## src/rtl/dvs_ravens_pkt_sched.sv

```systemverilog
// Spike/host packet scheduler for the RAVENS sink with periodic RUN insertion at timestep boundaries.
// Optional drop counter output enabled by defining DVS_SCHED_DROP_CNT_EN.
module dvs_ravens_pkt_sched #(
   parameter int PKT_BITS    = 32,
   parameter int FIFO_DEPTH  = 16,
   parameter int TICK_CYCLES = 1200
) (
   input  logic                clk,
   input  logic                rst_n,
   input  logic                run_en,
   input  logic [PKT_BITS-1:0] evt_pkt,
   input  logic                evt_valid,
   input  logic [PKT_BITS-1:0] host_pkt,
   input  logic                host_valid,
   output logic                host_ready,
   output logic [PKT_BITS-1:0] out_pkt,
   output logic                out_valid,
   input  logic                out_ready,
   output logic                fifo_full,
   output logic                tick_overrun
`ifdef DVS_SCHED_DROP_CNT_EN
   ,
   output logic [15:0]         drop_cnt
`endif
);

   localparam int AW = $clog2(FIFO_DEPTH);
   localparam int CW = AW + 1;
   localparam int TW = (TICK_CYCLES > 1) ? $clog2(TICK_CYCLES) : 1;
   localparam logic [CW-1:0] DEPTH_C     = CW'(FIFO_DEPTH);
   localparam logic [TW-1:0] TICK_LAST_C = TW'(TICK_CYCLES - 1);
   localparam logic [PKT_BITS-1:0] RAVENS_RUN = {3'b001, {(PKT_BITS-4){1'b0}}, 1'b1};

   typedef enum logic [1:0] {
      ST_IDLE      = 2'd0,
      ST_HOLD_HOST = 2'd1,
      ST_HOLD_EVT  = 2'd2,
      ST_HOLD_RUN  = 2'd3
   } state_t;

   state_t              state_r;
   state_t              state_s;
   logic [PKT_BITS-1:0] out_pkt_r;
   logic                out_valid_r;
   logic [PKT_BITS-1:0] load_pkt_s;
   logic                load_valid_s;

   logic [PKT_BITS-1:0] mem_r [FIFO_DEPTH];
   logic [AW-1:0]       wr_ptr_r;
   logic [AW-1:0]       rd_ptr_r;
   logic [CW-1:0]       count_r;
   logic [CW-1:0]       count_next_s;
   logic                fifo_full_r;
   logic                full_s;
   logic                fifo_empty_s;
   logic [PKT_BITS-1:0] fifo_head_s;

   logic [TW-1:0]       tick_cnt_r;
   logic                tick_pending_r;
   logic [CW-1:0]       pre_tick_cnt_r;
   logic                tick_overrun_r;
   logic                tick_wrap_s;

   logic                slot_free_s;
   logic                push_s;
   logic                pop_s;
   logic                pop_pre_s;
   logic                load_run_s;

   assign slot_free_s  = ~out_valid_r | out_ready;
   assign host_ready   = slot_free_s;
   assign full_s       = (count_r == DEPTH_C);
   assign fifo_empty_s = (count_r == {CW{1'b0}});
   assign fifo_head_s  = mem_r[rd_ptr_r];
   assign push_s       = evt_valid & (~full_s | pop_s);
   assign count_next_s = count_r + CW'(push_s) - CW'(pop_s);
   assign tick_wrap_s  = run_en & (tick_cnt_r == TICK_LAST_C);

   assign out_pkt      = out_pkt_r;
   assign out_valid    = out_valid_r;
   assign fifo_full    = fifo_full_r;
   assign tick_overrun = tick_overrun_r;

   // Candidate selection: host, pre-tick spike, RUN, post-tick spike, in that order.
   always_comb begin
      state_s      = state_r;
      load_pkt_s   = out_pkt_r;
      load_valid_s = out_valid_r;
      pop_s        = 1'b0;
      pop_pre_s    = 1'b0;
      load_run_s   = 1'b0;
      if (slot_free_s) begin
         if (host_valid) begin
            state_s      = ST_HOLD_HOST;
            load_pkt_s   = host_pkt;
            load_valid_s = 1'b1;
         end else if ((pre_tick_cnt_r != {CW{1'b0}}) && !fifo_empty_s) begin
            state_s      = ST_HOLD_EVT;
            load_pkt_s   = fifo_head_s;
            load_valid_s = 1'b1;
            pop_s        = 1'b1;
            pop_pre_s    = 1'b1;
         end else if (tick_pending_r) begin
            state_s      = ST_HOLD_RUN;
            load_pkt_s   = RAVENS_RUN;
            load_valid_s = 1'b1;
            load_run_s   = 1'b1;
         end else if (!fifo_empty_s) begin
            state_s      = ST_HOLD_EVT;
            load_pkt_s   = fifo_head_s;
            load_valid_s = 1'b1;
            pop_s        = 1'b1;
         end else begin
            state_s      = ST_IDLE;
            load_valid_s = 1'b0;
         end
      end else begin
         state_s = state_r;
      end
   end

   // Output register and FSM state.
   always_ff @(posedge clk) begin
      if (!rst_n) begin
         state_r     <= ST_IDLE;
         out_pkt_r   <= {PKT_BITS{1'b0}};
         out_valid_r <= 1'b0;
      end else begin
         state_r     <= state_s;
         out_pkt_r   <= load_pkt_s;
         out_valid_r <= load_valid_s;
      end
   end

   // Spike storage; contents are don't-care once the pointers are reset.
   always_ff @(posedge clk) begin
      if (push_s) begin
         mem_r[wr_ptr_r] <= evt_pkt;
      end
   end

   // FIFO pointers and occupancy.
   always_ff @(posedge clk) begin
      if (!rst_n) begin
         wr_ptr_r    <= {AW{1'b0}};
         rd_ptr_r    <= {AW{1'b0}};
         count_r     <= {CW{1'b0}};
         fifo_full_r <= 1'b0;
      end else begin
         if (push_s) begin
            wr_ptr_r <= wr_ptr_r + AW'(1);
         end
         if (pop_s) begin
            rd_ptr_r <= rd_ptr_r + AW'(1);
         end
         count_r     <= count_next_s;
         fifo_full_r <= (count_next_s == DEPTH_C);
      end
   end

   // Timestep counter; spikes queued at a boundary must leave before the RUN.
   always_ff @(posedge clk) begin
      if (!rst_n) begin
         tick_cnt_r     <= {TW{1'b0}};
         tick_pending_r <= 1'b0;
         pre_tick_cnt_r <= {CW{1'b0}};
         tick_overrun_r <= 1'b0;
      end else begin
         if (!run_en || tick_wrap_s) begin
            tick_cnt_r <= {TW{1'b0}};
         end else begin
            tick_cnt_r <= tick_cnt_r + TW'(1);
         end
         if (tick_wrap_s) begin
            tick_pending_r <= 1'b1;
            pre_tick_cnt_r <= count_next_s;
            if (tick_pending_r) begin
               tick_overrun_r <= 1'b1;
            end
         end else begin
            if (load_run_s) begin
               tick_pending_r <= 1'b0;
            end
            if (pop_pre_s) begin
               pre_tick_cnt_r <= pre_tick_cnt_r - CW'(1);
            end
         end
      end
   end

`ifdef DVS_SCHED_DROP_CNT_EN
   logic        drop_s;
   logic [15:0] drop_cnt_r;

   assign drop_s   = evt_valid & ~push_s;
   assign drop_cnt = drop_cnt_r;

   // Saturating count of spikes lost to a full FIFO.
   always_ff @(posedge clk) begin
      if (!rst_n) begin
         drop_cnt_r <= 16'h0000;
      end else if (drop_s && (drop_cnt_r != 16'hFFFF)) begin
         drop_cnt_r <= drop_cnt_r + 16'h0001;
      end
   end
`endif

endmodule
```

## config.mk

```make
export PLATFORM = asap7
export DESIGN_NAME = dvs_ravens_pkt_sched
export DESIGN_NICKNAME = d
export VERILOG_FILES = /design/src/rtl/dvs_ravens_pkt_sched.sv
export SDC_FILE = /design/constraint.sdc
export NUM_CORES = 1
export LEC_CHECK = 0
export BUFFER_PORTS_ARGS = -buffer_cell BUFx4_ASAP7_75t_R
export CAP_MARGIN = 20
export CORE_MARGIN = 2.5
export CORE_UTILIZATION = 58
export CORNER = TC
export CTS_BUF_LIST = BUFx8_ASAP7_75t_R
export DETAILED_ROUTE_END_ITERATION = 10
export PLACE_DENSITY = 0.8
export SLEW_MARGIN = 30
export SYNTH_ARGS = -nofsm -noshare
export SYNTH_HDL_FRONTEND = slang
export SYNTH_SLANG_ARGS = --single-unit
```

## constraint.sdc

```tcl
# times in ps, capacitances in fF
create_clock -name clk -period 490 [get_ports clk]
set_clock_uncertainty 20 [all_clocks]
set_input_delay 24.5 -clock clk [delete_from_list [all_inputs] [get_ports clk]]
set_output_delay 24.5 -clock clk [all_outputs]
set_load 5 [all_outputs]
```

* Word-level counts from Yosys, hierarchy flattened
Memories as Yosys holds them, arrays and structs flattened. A register that Yosys moved wholly into a read port is not among the register bits.
Cells that the tools add are included.
** Word-level totals
- Register bits :: 65
- Bits of input ports :: 70
- Word-level logic and storage cells :: 66
- Bits in writable memories :: 512
- Memories :: 1
- Output and inout bits :: 36
** Memories
- mem_r :: depth 16, bits a word 32, rd ports 1, clocked after Yosys merged registers in 1, write ports 1, line 48 : logic [PKT_BITS-1:0] mem_r [FIFO_DEPTH];
** Operators by class
- Equal/unequal tests :: 4
- Add/subtract/negate cells :: 6
- Reductions and logical operators :: 11
- Bitwise gates (word level) :: 7
- Mux-type cells :: 27
** Operators with widths (count)
- 32-bit two-way mux :: 4
- 1-bit two-way mux :: 19
- 11-bit by 1-bit adder with 11-bit output, second input constant :: 1
- 11-bit == test, second input constant :: 1
- 5-bit == test, second input constant :: 2
- 5-bit two-way mux :: 2
- 4-bit by 1-bit adder with 4-bit output, second input constant :: 2
- 4-bit two-way mux :: 2
- 5-bit by 1-bit adder with 5-bit output :: 1
- 5-bit logical NOT :: 1
- 5-bit nonzero test :: 1
- 5-bit by 1-bit subtractor with 5-bit output :: 1
- 5-bit by 1-bit subtractor with 5-bit output, second input constant :: 1
- 4-bit by 2-bit != test with 1-bit output, second input constant :: 1
- 2-bit AND reduction :: 2
- 2-bit nonzero test :: 2
- 1-bit NOT :: 3
- 1-bit bitwise AND :: 2
- 1-bit logical NOT :: 2
- 1-bit bitwise OR :: 2
- 2-bit OR reduction :: 1
- 1-bit logical AND :: 1
- 1-bit logical OR :: 1

* Depth between registers and ports, before layout
Gate-level depths: netlist of run 1.
- Depth after elaboration :: 11
- Depth in mapped cells :: 12
- Depth with buffers taken out :: 11

* Worst setup path before layout of run 1
OpenSTA, ideal clock, no wires.
- Kind :: reg2reg
- From :: reg count_r[1]
- To :: reg fifo_full_r, in the netlist fifo_full
- Path buffers :: 1
- Cell stages (with the launch flop) :: 13
- Period minus slack after synthesis :: 472.2 ps
- Setup slack :: 17.8 ps
- Arrival time :: 431.2 ps
- Cell sequence :: DFFHQNx1 > BUFx6f > AND5x2 > NOR3x2 > NAND2x1 > XNOR2x2 > NOR2x1 > FAx1 > OR4x1 > OAI21x1 > XNOR2x2 > AND2x2 > AND5x1
** On the way
- Word-level cells in the longest chain between the ends :: 11
- Elaborated cells on any way between the ends :: 15
** RTL lines
- start: declaration :: line 51 : logic [CW-1:0] count_r;
- start signal: assignment :: line 147 : count_r <= {CW{1'b0}};
- start signal: assignment :: line 156 : count_r <= count_next_s;
- 5-bit logical NOT :: line 73 : assign fifo_empty_s = (count_r == {CW{1'b0}});
- 1-bit two-way mux or 1-bit logical NOT (tied branches)
- 1-bit two-way mux or 1-bit logical AND (tied branches) :: line 103, 97
- 1-bit two-way mux :: line 97 : end else if ((pre_tick_cnt_r != {CW{1'b0}}) && !fifo_empty_s) begin
- 1-bit two-way mux :: line 93 : if (host_valid) begin
- 1-bit two-way mux :: line 92 : if (slot_free_s) begin
- 1-bit bitwise OR :: line 75 : assign push_s = evt_valid & (~full_s | pop_s);
- 1-bit bitwise AND :: line 75
- 5-bit by 1-bit adder with 5-bit output :: line 76 : assign count_next_s = count_r + CW'(push_s) - CW'(pop_s);
- 5-bit by 1-bit subtractor with 5-bit output * :: line 76
- 5-bit == test * :: line 157 : fifo_full_r <= (count_next_s == DEPTH_C);
- end signal: assignment :: line 157
- end: declaration :: line 53 : logic fifo_full_r;
Every way passes the cells marked *; elsewhere a longest branch is shown, timed or not.
A chain may end at the register's enable or synchronous reset.

* Worst setup path in the final report of run 1
- From :: reg count_r[3]
- To :: reg fifo_full_r, in the netlist fifo_full
The elaborated chain is that of the path after synthesis.

==> results of run 1 <==
==> report_power, final <==
group	total, mW	leakage (nW)	switching, mW	internal, mW
registers	2.00	127	0.173	1.83
logic	1.49	272	0.701	0.790
clock network	1.08	21.0	0.492	0.585
==> cells in the mapped netlist, drive strengths merged <==
master	count
XOR2	5
NOR3	3
NOR2	271
OR2	4
NAND3	1
AO32	2
AOI21	2
OR3	137
OAI22	1
AO22	2
INV	309
AND4	8
BUF	275
OA21	184
OAI21	78
OR4	9
XNOR2	11
AND3	118
OA211	260
DFFHQN	581
FA	1
NAND2	484
OR5	1
AND2	55
AND5	5
AO21	366
==> metal layers <==
layer | GRT usage, % | part of all wire [%]
M6 | 0 | 0
M4 | 1.89 | 11
M5 | 2.24 | 2.8
M3 | 21.5 | 51
M7 | 0 | 0
M2 | 22.5 | 36
==> metrics by stage <==
step / area, sq um / setup slack, ps / hold WS, ps / util [%] / power, mW
2_1_floorplan: 403 / 17.8 / 6.55 / - / 3.32
3_3_place_gp: 401 / 42.8 / 31.4 / 58.8 / 3.44
3_5_place_dp: 401 / 31.7 / 31.9 / 58.8 / 3.46
4_1_cts: 432 / 37.5 / 0.0431 / 63.3 / 4.55
5_1_grt: 432 / 24.9 / 1.34 / 63.4 / 4.69
6_report: 432 / 31.9 / 5.79 / 63.4 / 4.57
==> final cells by class <==
type | count | share of cell area (%)
repair buffers | 361 | 7.63
flip-flops and latches | 581 | 39.2
clock inverters | 30 | 0.358
well taps | 241 | 1.63
multi-input cells | 2008 | 44.7
inverters | 309 | 3.14
clock buffers | 83 | 3.36
==> registers in the layout (all words and copies together) (netlist names), named ones only <==
| name | flops |
|---|---|
| count_r | 5 |
| wr_ptr_r | 4 |
| tick_pending_r | 1 |
| fifo_full | 1 |
| pre_tick_cnt_r | 5 |
| rd_ptr_r | 4 |
| out_valid | 1 |
| tick_cnt_r | 11 |
| tick_overrun | 1 |
| out_pkt | 32 |
| mem_r | 512 |
==> worst register-to-register path, stage delays in order, from the launching register on <==
cell,delay (ps)
DFFHQNx1,68
AND5x2,54
NOR3x2,27
NAND2x1,25
XNOR2x2,42
NOR2x1,17
FAx1,36
OR4x1,50
OAI21x1,13
XNOR2x2,30
AND2x2,22
AND5x1,42
==> cell families after synthesis <==
| group | count (synthesis) | synth area share (%) |
|---|---|---|
| buffers and inverters | 584 | 10.2 |
| XOR/XNOR | 16 | 0.636 |
| adder cells (fa/ha/maj) | 1 | 0.0506 |
| flip-flops | 581 | 42.0 |
| AND/OR/NAND/NOR | 1096 | 24.0 |
| AO/OA/AOI/OAI | 895 | 23.1 |
==> worst paths after layout <==
check,start,to,slack [ps],depth (start not counted)
worst max-delay path,count_r[3]$_SDFF_PN0_,fifo_full$_SDFF_PN0_,32,11
worst max register to register,count_r[3]$_SDFF_PN0_,fifo_full$_SDFF_PN0_,32,11
worst min-delay path,evt_pkt[15],mem_r[12][15]$_DFFE_PP_,6,4
worst min register to register,mem_r[9][26]$_DFFE_PP_,mem_r[9][26]$_DFFE_PP_,32,1
==> timing repair <==
item | in CTS | in global routing
endpoints found under the hold margin | 576 | 0
setup buffers | 0 | 0
endpoints found under the setup margin | 0 | 0
hold buffers | 203 | 0
==> results.toml, run 1 <==
[place]
io_buffers = 105
dp.cells = 3296
dpl.hpwl_um = 4740
gp_congestion = 0.547

[worst_setup_path]
slowest_stage = "DFFHQNx1"
cp_num_buf_inv = 0
crit_chain = "AND5x2, NOR3x2, NAND2x1, XNOR2x2, NOR2x1, FAx1, OR4x1, OAI21x1, XNOR2x2, AND2x2, AND5x1"
crit_path_end_kind = "flop"
crit_arrival_ps = 515
critical_path.most_common_cell = "XNOR2x2"
start_kind = "flop"
crit_fanout = 6
crit_type = "reg2reg"
crit_required_ps = 547
cpPeakStageDelay_ps = 68
path_delay_family = "simple AND/OR/NAND/NOR gates"

[drt]
m4_length_um = 901
viasPerCell = 7.69
routedWlPerCell_um = 2.34
first_iter_violations = 736
antenna_left = 0
routed_wl_um = 8450
num_vias = 27800
drt_pre_antenna_iters = 7
drc_errors = 0
wl_m3_um = 4280
wl_m2_um = 3030

[global_route]
grt_max_degree = 132
grt_usage_pct = 9.97
grt_pass1_vias = 25400
grt_overflow_total = 0
grt_first_pass_wirelength_um = 13100

[power_and_ir_drop]
power_density_nw_per_um2 = 10600
leakage_nw = 420
peakVddDrop_v = 0.00490

[cts]
cts_buffer_depth = 3
cts_resized = 0
clock-sinks = 581
insertion_delay_ps = 90
h-tree-depth = 3
cts.clk_slew.worst_paths_ps = 15
cts_tree = "built"
cts_root_buf = "BUFx8"
cts_buffers = 70

[timing]
tns_ps = 0
period_needed_ps = 458
relSlewSlack_pct = 17.9
tightest_slew_ps = 263
fmax_mhz = 2180
drv_slew = 0
rsz0062_at_grt = "no"
setup_viol = 0
timing.final.crit_share_pct = 93.5
hold_viol_final = 0

[synth]
ys_ff_latch = 581
netlist_instances = 3173
synth_area_leaders = "DFFHQNx1 42%, NAND2x1 10%, OA211x2 7.5%"
yosys.area.top_type_share_pct = 42.0
ys.warnings.count = 1
yosys.area.top_type = "DFFHQNx1"
yosysSeqAreaShare_pct = 42.0
yosysUniqueCellTypes = 35
avgSynthCellArea_sq_um = 0.127
netlist_area_sq_um = 403
synth_fp_nets = 3244

[finish]
seqCellArea_sq_um = 169
area_growth_pct = 7.11
mostFrequentLayoutCell = "DFFHQNx1"
fin_cells = 3613
multi_input_area_sq_um = 193
fillers = 3360
fin_nets = 3402
diodes = 0
drive_gt1_share_pct = 33.3
layout.cells.most_common_list = "578 x DFFHQNx1, 484 x NAND2x1, 331 x INVx1"

[status]
status = "finished, final reports clean"

[die]
core_sq_um = 682
rows = 96
die-width_um = 31.4
die_area_sq_um = 984
die_y_um = 31.4
start_util_pct = 59.2
ios = 106

[run]
cap_violations = 0

[worst_hold_path]
hp-class = "in2reg"
(Power assumes the default switching activity.)
==> inputs of run 2 (changes only) <==
CORE_UTILIZATION = 30   (was 58)
PLACE_DENSITY = default   (was 0.8)
==> results.toml, run 2 (synthesis results as in run 1) <==
[global_route]
grt_first_pass_wirelength_um = 13600
grt_usage_pct = 6.10
grt_max_degree = 104
grt_overflow_total = 0
grt_pass1_vias = 24200

[timing]
period_needed_ps = 446
timing.final.crit_share_pct = 91.1
tightest_slew_ps = 211
drv_slew = 0
tns_ps = 0
fmax_mhz = 2240
setup_viol = 0
rsz0062_at_grt = "no"
relSlewSlack_pct = 34.0
hold_viol_final = 0

[die]
rows = 135
die_y_um = 41.7
die-width_um = 41.7
core_sq_um = 1330
die_area_sq_um = 1740
ios = 106
start_util_pct = 30.2

[cts]
cts.clk_slew.worst_paths_ps = 15
cts_resized = 0
cts_tree = "built"
clock-sinks = 581
cts_buffer_depth = 3
insertion_delay_ps = 93
cts_root_buf = "BUFx8"
h-tree-depth = 3
cts_buffers = 72
cts_setup_buffers = 0

[place]
io_buffers = 105
placed_area_sq_um = 404
dpl.hpwl_um = 4980
gp_congestion = 0.534

[worst_setup_path]
start_kind = "flop"
crit_required_ps = 551
r2r_cells = 11
crit_arrival_ps = 508
r2r_slack_ps = 44
cpPeakStageDelay_ps = 66
slowest_stage = "DFFHQNx1"
reg2reg_from = "count_r[3]$_SDFF_PN0_"
critPathLaunch = "count_r[3]$_SDFF_PN0_"
crit_chain = "AND5x2, NOR3x2, NAND2x1, XNOR2x2, NOR2x1, FAx1, OR4x1, OAI21x1, XNOR2x2, AND2x2, AND5x1"
timing.rr.end = "fifo_full$_SDFF_PN0_"
critical_path.most_common_cell = "XNOR2x2"
crit_type = "reg2reg"
endpoint = "fifo_full$_SDFF_PN0_"
crit_fanout = 6
crit_path_end_kind = "flop"

[finish]
drive_gt1_share_pct = 34.7
top_register = "mem_r"
area_growth_pct = 8.91
fin_nets = 3458
postLayoutCellArea_sq_um = 439
layout.cells.most_common_list = "578 x DFFHQNx1, 484 x NAND2x1, 325 x INVx1"
fillers = 6074
mostFrequentLayoutCell = "DFFHQNx1"
diodes = 0
largest_reg_flops = 512

[power_and_ir_drop]
power_density_nw_per_um2 = 10500
leakage_nw = 425
peakVddDrop_v = 0.00333

[status]
status = "finished, final reports clean"

[drt]
viasPerCell = 7.21
drt_pre_antenna_iters = 4
first_iter_violations = 571
drc_errors = 0
routedWlPerCell_um = 2.40
antenna_left = 0
routed_wl_um = 9060
num_vias = 27200

[run]
cap_violations = 0

[worst_hold_path]
hp-class = "in2reg"
[run 2: layout make-up]
cell class | instances | area (sq um) | share of cell area (%)
multi-input cells | 2008 | 193 | 43.9
flip-flops and latches | 581 | 170 | 38.6
repair buffers | 415 | 36.4 | 8.29
clock buffers | 86 | 15.0 | 3.43
inverters | 309 | 13.6 | 3.09
well taps | 338 | 9.86 | 2.24
clock inverters | 35 | 1.94 | 0.441
[run 2: per-stage QoR]
step / hold slack (ps) / cells / utilization, % / setup slack [ps] / total power, mW
after floorplan: 6.55 / 3173 / - / 17.8 / 3.32
after global placement: 31.6 / 3398 / 30.3 / 37.9 / 3.48
after detailed placement: 31.9 / 3398 / 30.3 / 38.0 / 3.48
after CTS: 1.49 / 3772 / 32.9 / 43.5 / 4.64
after global routing: 3.65 / 3772 / 32.9 / 27.0 / 4.77
final: 9.98 / 3772 / 32.9 / 43.7 / 4.62
[run 2: worst min-delay path by stage]
stage               slack [ps]                    from  cells past startpoint                  endpoint
finish                      10            host_pkt[27]                      5  out_pkt[27]$_SDFFE_PN0P_
global route                 4            host_pkt[27]                      5  out_pkt[27]$_SDFFE_PN0P_
CTS                          1            host_pkt[27]                      5  out_pkt[27]$_SDFFE_PN0P_
detailed placement          32  mem_r[7][16]$_DFFE_PP_                      1    mem_r[7][16]$_DFFE_PP_
global placement            32   mem_r[7][8]$_DFFE_PP_                      1     mem_r[7][8]$_DFFE_PP_
floorplan                    7                  run_en                      1  tick_cnt_r[3]$_SDFF_PP0_
[run 2: what timing repair did]
action	in CTS	in global routing
hold buffers	253	0
setup endpoints to repair	0	0
endpoints found under the hold margin	581	0
[run 2: layer usage]
metal / global-route usage [%] / vias up / wire length, um
M5: 1.10 / 2 / 167
M3: 12.7 / 952 / 4480
M1: - / 10900 / -
M6: 0 / 0 / 0
M4: 1.29 / 167 / 558
M7: 0 / - / 0
M2: 14.3 / 15200 / 3860
[run 2: worst max-delay path, delay by kind of cell (launching register included)]
| family | cells | cell delay (ps) |
|---|---|---|
| xor+xnor | 2 | 69 |
| compound gates | 1 | 11 |
| fa+ha+maj | 1 | 34 |
| flops | 1 | 66 |
| simple gates | 7 | 233 |
[run 2: report_power, final]
group / switching, mW / internal, mW
Combinational: 0.707 / 0.791
Clock: 0.515 / 0.609
Sequential: 0.168 / 1.83
==> inputs of run 3 (changes only) <==
--- a/config.mk
+++ b/config.mk
@@ -7,4 +7,4 @@
 export LEC_CHECK = 0
-export BUFFER_PORTS_ARGS = -buffer_cell BUFx4_ASAP7_75t_R
-export CAP_MARGIN = 20
+export BUFFER_PORTS_ARGS = -buffer_cell BUFx2_ASAP7_75t_R
+export CAP_MARGIN = 0
 export CORE_MARGIN = 2.5
--- a/constraint.sdc
+++ b/constraint.sdc
@@ -5,2 +5,2 @@
 set_output_delay 24.5 -clock clk [all_outputs]
-set_load 5 [all_outputs]
+set_load 0.5 [all_outputs]
==> results.toml, run 3 (synthesis results as in run 1) <==
[power_and_ir_drop]
p_clk_share_pct = 24.4
switchingPower_mw = 1.34
pwr-share-seq_pct = 44.1
power_density_nw_per_um2 = 10400
p_int_mw = 3.18
p_sw_share_pct = 29.7
pwr-share-comb_pct = 31.5
leakage_nw = 418
peakVddDrop_v = 0.00296

[die]
rows = 135
ios = 106
die-width_um = 41.7
start_util_pct = 30.2
core_sq_um = 1330
die_area_sq_um = 1740
die_y_um = 41.7

[cts]
cts_tree = "built"
cts_buffer_depth = 3
cts_buffers = 73
cts_root_buf = "BUFx8"
insertion_delay_ps = 92
cts.clk_slew.worst_paths_ps = 14
cts_resized = 0
clock-sinks = 581
h-tree-depth = 3

[drt]
routed_wl_um = 9240
first_iter_violations = 514
drc_errors = 0
num_vias = 27300
antenna_left = 0
viasPerCell = 7.23
drt_pre_antenna_iters = 4
routedWlPerCell_um = 2.45

[finish]
layout.cells.most_common_list = "578 x DFFHQNx1, 484 x NAND2x1, 351 x BUFx2"
largest_reg_flops = 512
utilization_pct = 32.6
mostFrequentLayoutCell = "DFFHQNx1"
area_growth_pct = 8.00
fin_nets = 3455
drive_gt1_share_pct = 34.3
diodes = 0
top_register = "mem_r"

[worst_setup_path]
crit_required_ps = 550
start_kind = "flop"
crit_arrival_ps = 509
crit_fanout = 6
crit_path_end_kind = "flop"
crit_type = "reg2reg"

[global_route]
grt_overflow_total = 0
grt_usage_pct = 6.20
gr-usage-m3_pct = 12.9
grt.busiest_layer = "M2"
gr-usage-m4_pct = 1.22
grt_pass1_vias = 23800
grt_max_degree = 106
grt_first_pass_wirelength_um = 13700
m2_usage_pct = 14.6

[timing]
drv_slew = 0
hold_viol_final = 0
rsz0062_at_grt = "no"
period_needed_ps = 449
tightest_slew_ps = 292
timing.final.crit_share_pct = 91.6
setup_viol = 0
fmax_mhz = 2230
tns_ps = 0
timing.hold.ws_ps = 11.5
relSlewSlack_pct = 8.89

[status]
status = "finished, final reports clean"

[worst_hold_path]
hp-class = "in2reg"

[run]
cap_violations = 0

[place]
gp_congestion = 0.525
io_buffers = 105
dpl.hpwl_um = 5030
-- run 3: cell type report --
type,count,area (sq um)
Fill cell,6119,899
Clock buffer,83,14.5
Inverter,309,13.6
Tap cell,338,9.86
Sequential cell,581,170
Multi-Input combinational cell,2008,193
Clock inverter,37,2.03
Timing Repair Buffer,411,33.2
-- run 3: worst max-delay path, cell delays in order, from the launching register on --
cell and delay [ps]:
DFFHQNx1 67, AND5x2 54, NOR3x2 27, NAND2x1 25, XNOR2x2 42, NOR2x1 17, FAx1 34, OR4x1 47
OAI21x1 11, XNOR2x2 27, AND2x2 21, AND5x1 42
-- run 3: path summary, 6_finish.rpt --
path	startpoint	cells past startpoint	slack, ps	to
hold reg to reg	mem_r[7][21]$_DFFE_PP_	1	31	mem_r[7][21]$_DFFE_PP_
setup / recovery	count_r[3]$_SDFF_PN0_	11	41	fifo_full$_SDFF_PN0_
hold / removal	evt_pkt[5]	5	12	mem_r[15][5]$_DFFE_PP_
setup reg to reg	count_r[3]$_SDFF_PN0_	11	41	fifo_full$_SDFF_PN0_
-- run 3: power groups by stage --
stage | combinational (mW) | sequential (mW) | clock, mW
6_report | 1.43 | 2.00 | 1.11
5_1_grt | 1.50 | 2.01 | 1.17
4_1_cts | 1.42 | 2.00 | 1.12
3_5_place_dp | 1.37 | 2.04 | 0
3_3_place_gp | 1.37 | 2.04 | 0
2_1_floorplan | 1.25 | 2.02 | 0
-- run 3: what timing repair did --
action / 4_1_cts / 5_1_grt
hold buffers: 246 / 0
setup buffers: 0 / 0
endpoints found under the hold margin: 570 / 0
-- run 3: through the flow --
| stage | setup slack [ps] | cell area [sq um] | power [mW] | instances |
|---|---|---|---|---|
| after floorplan | 17.8 | 403 | 3.28 | 3173 |
| after global placement | 36.7 | 401 | 3.41 | 3400 |
| after detailed placement | 36.4 | 401 | 3.41 | 3400 |
| after CTS | 42.4 | 435 | 4.54 | 3766 |
| after global routing | 30.1 | 436 | 4.68 | 3767 |
| final | 41.3 | 436 | 4.53 | 3767 |
-- run 3: layer usage --
metal	vias up	wire, um	share of wire, %
M5	0	200	2.2
M4	178	591	6.4
M7	-	0	0
M3	1054	4570	49
M1	10900	-	-
M6	0	0	0
M2	15100	3880	42
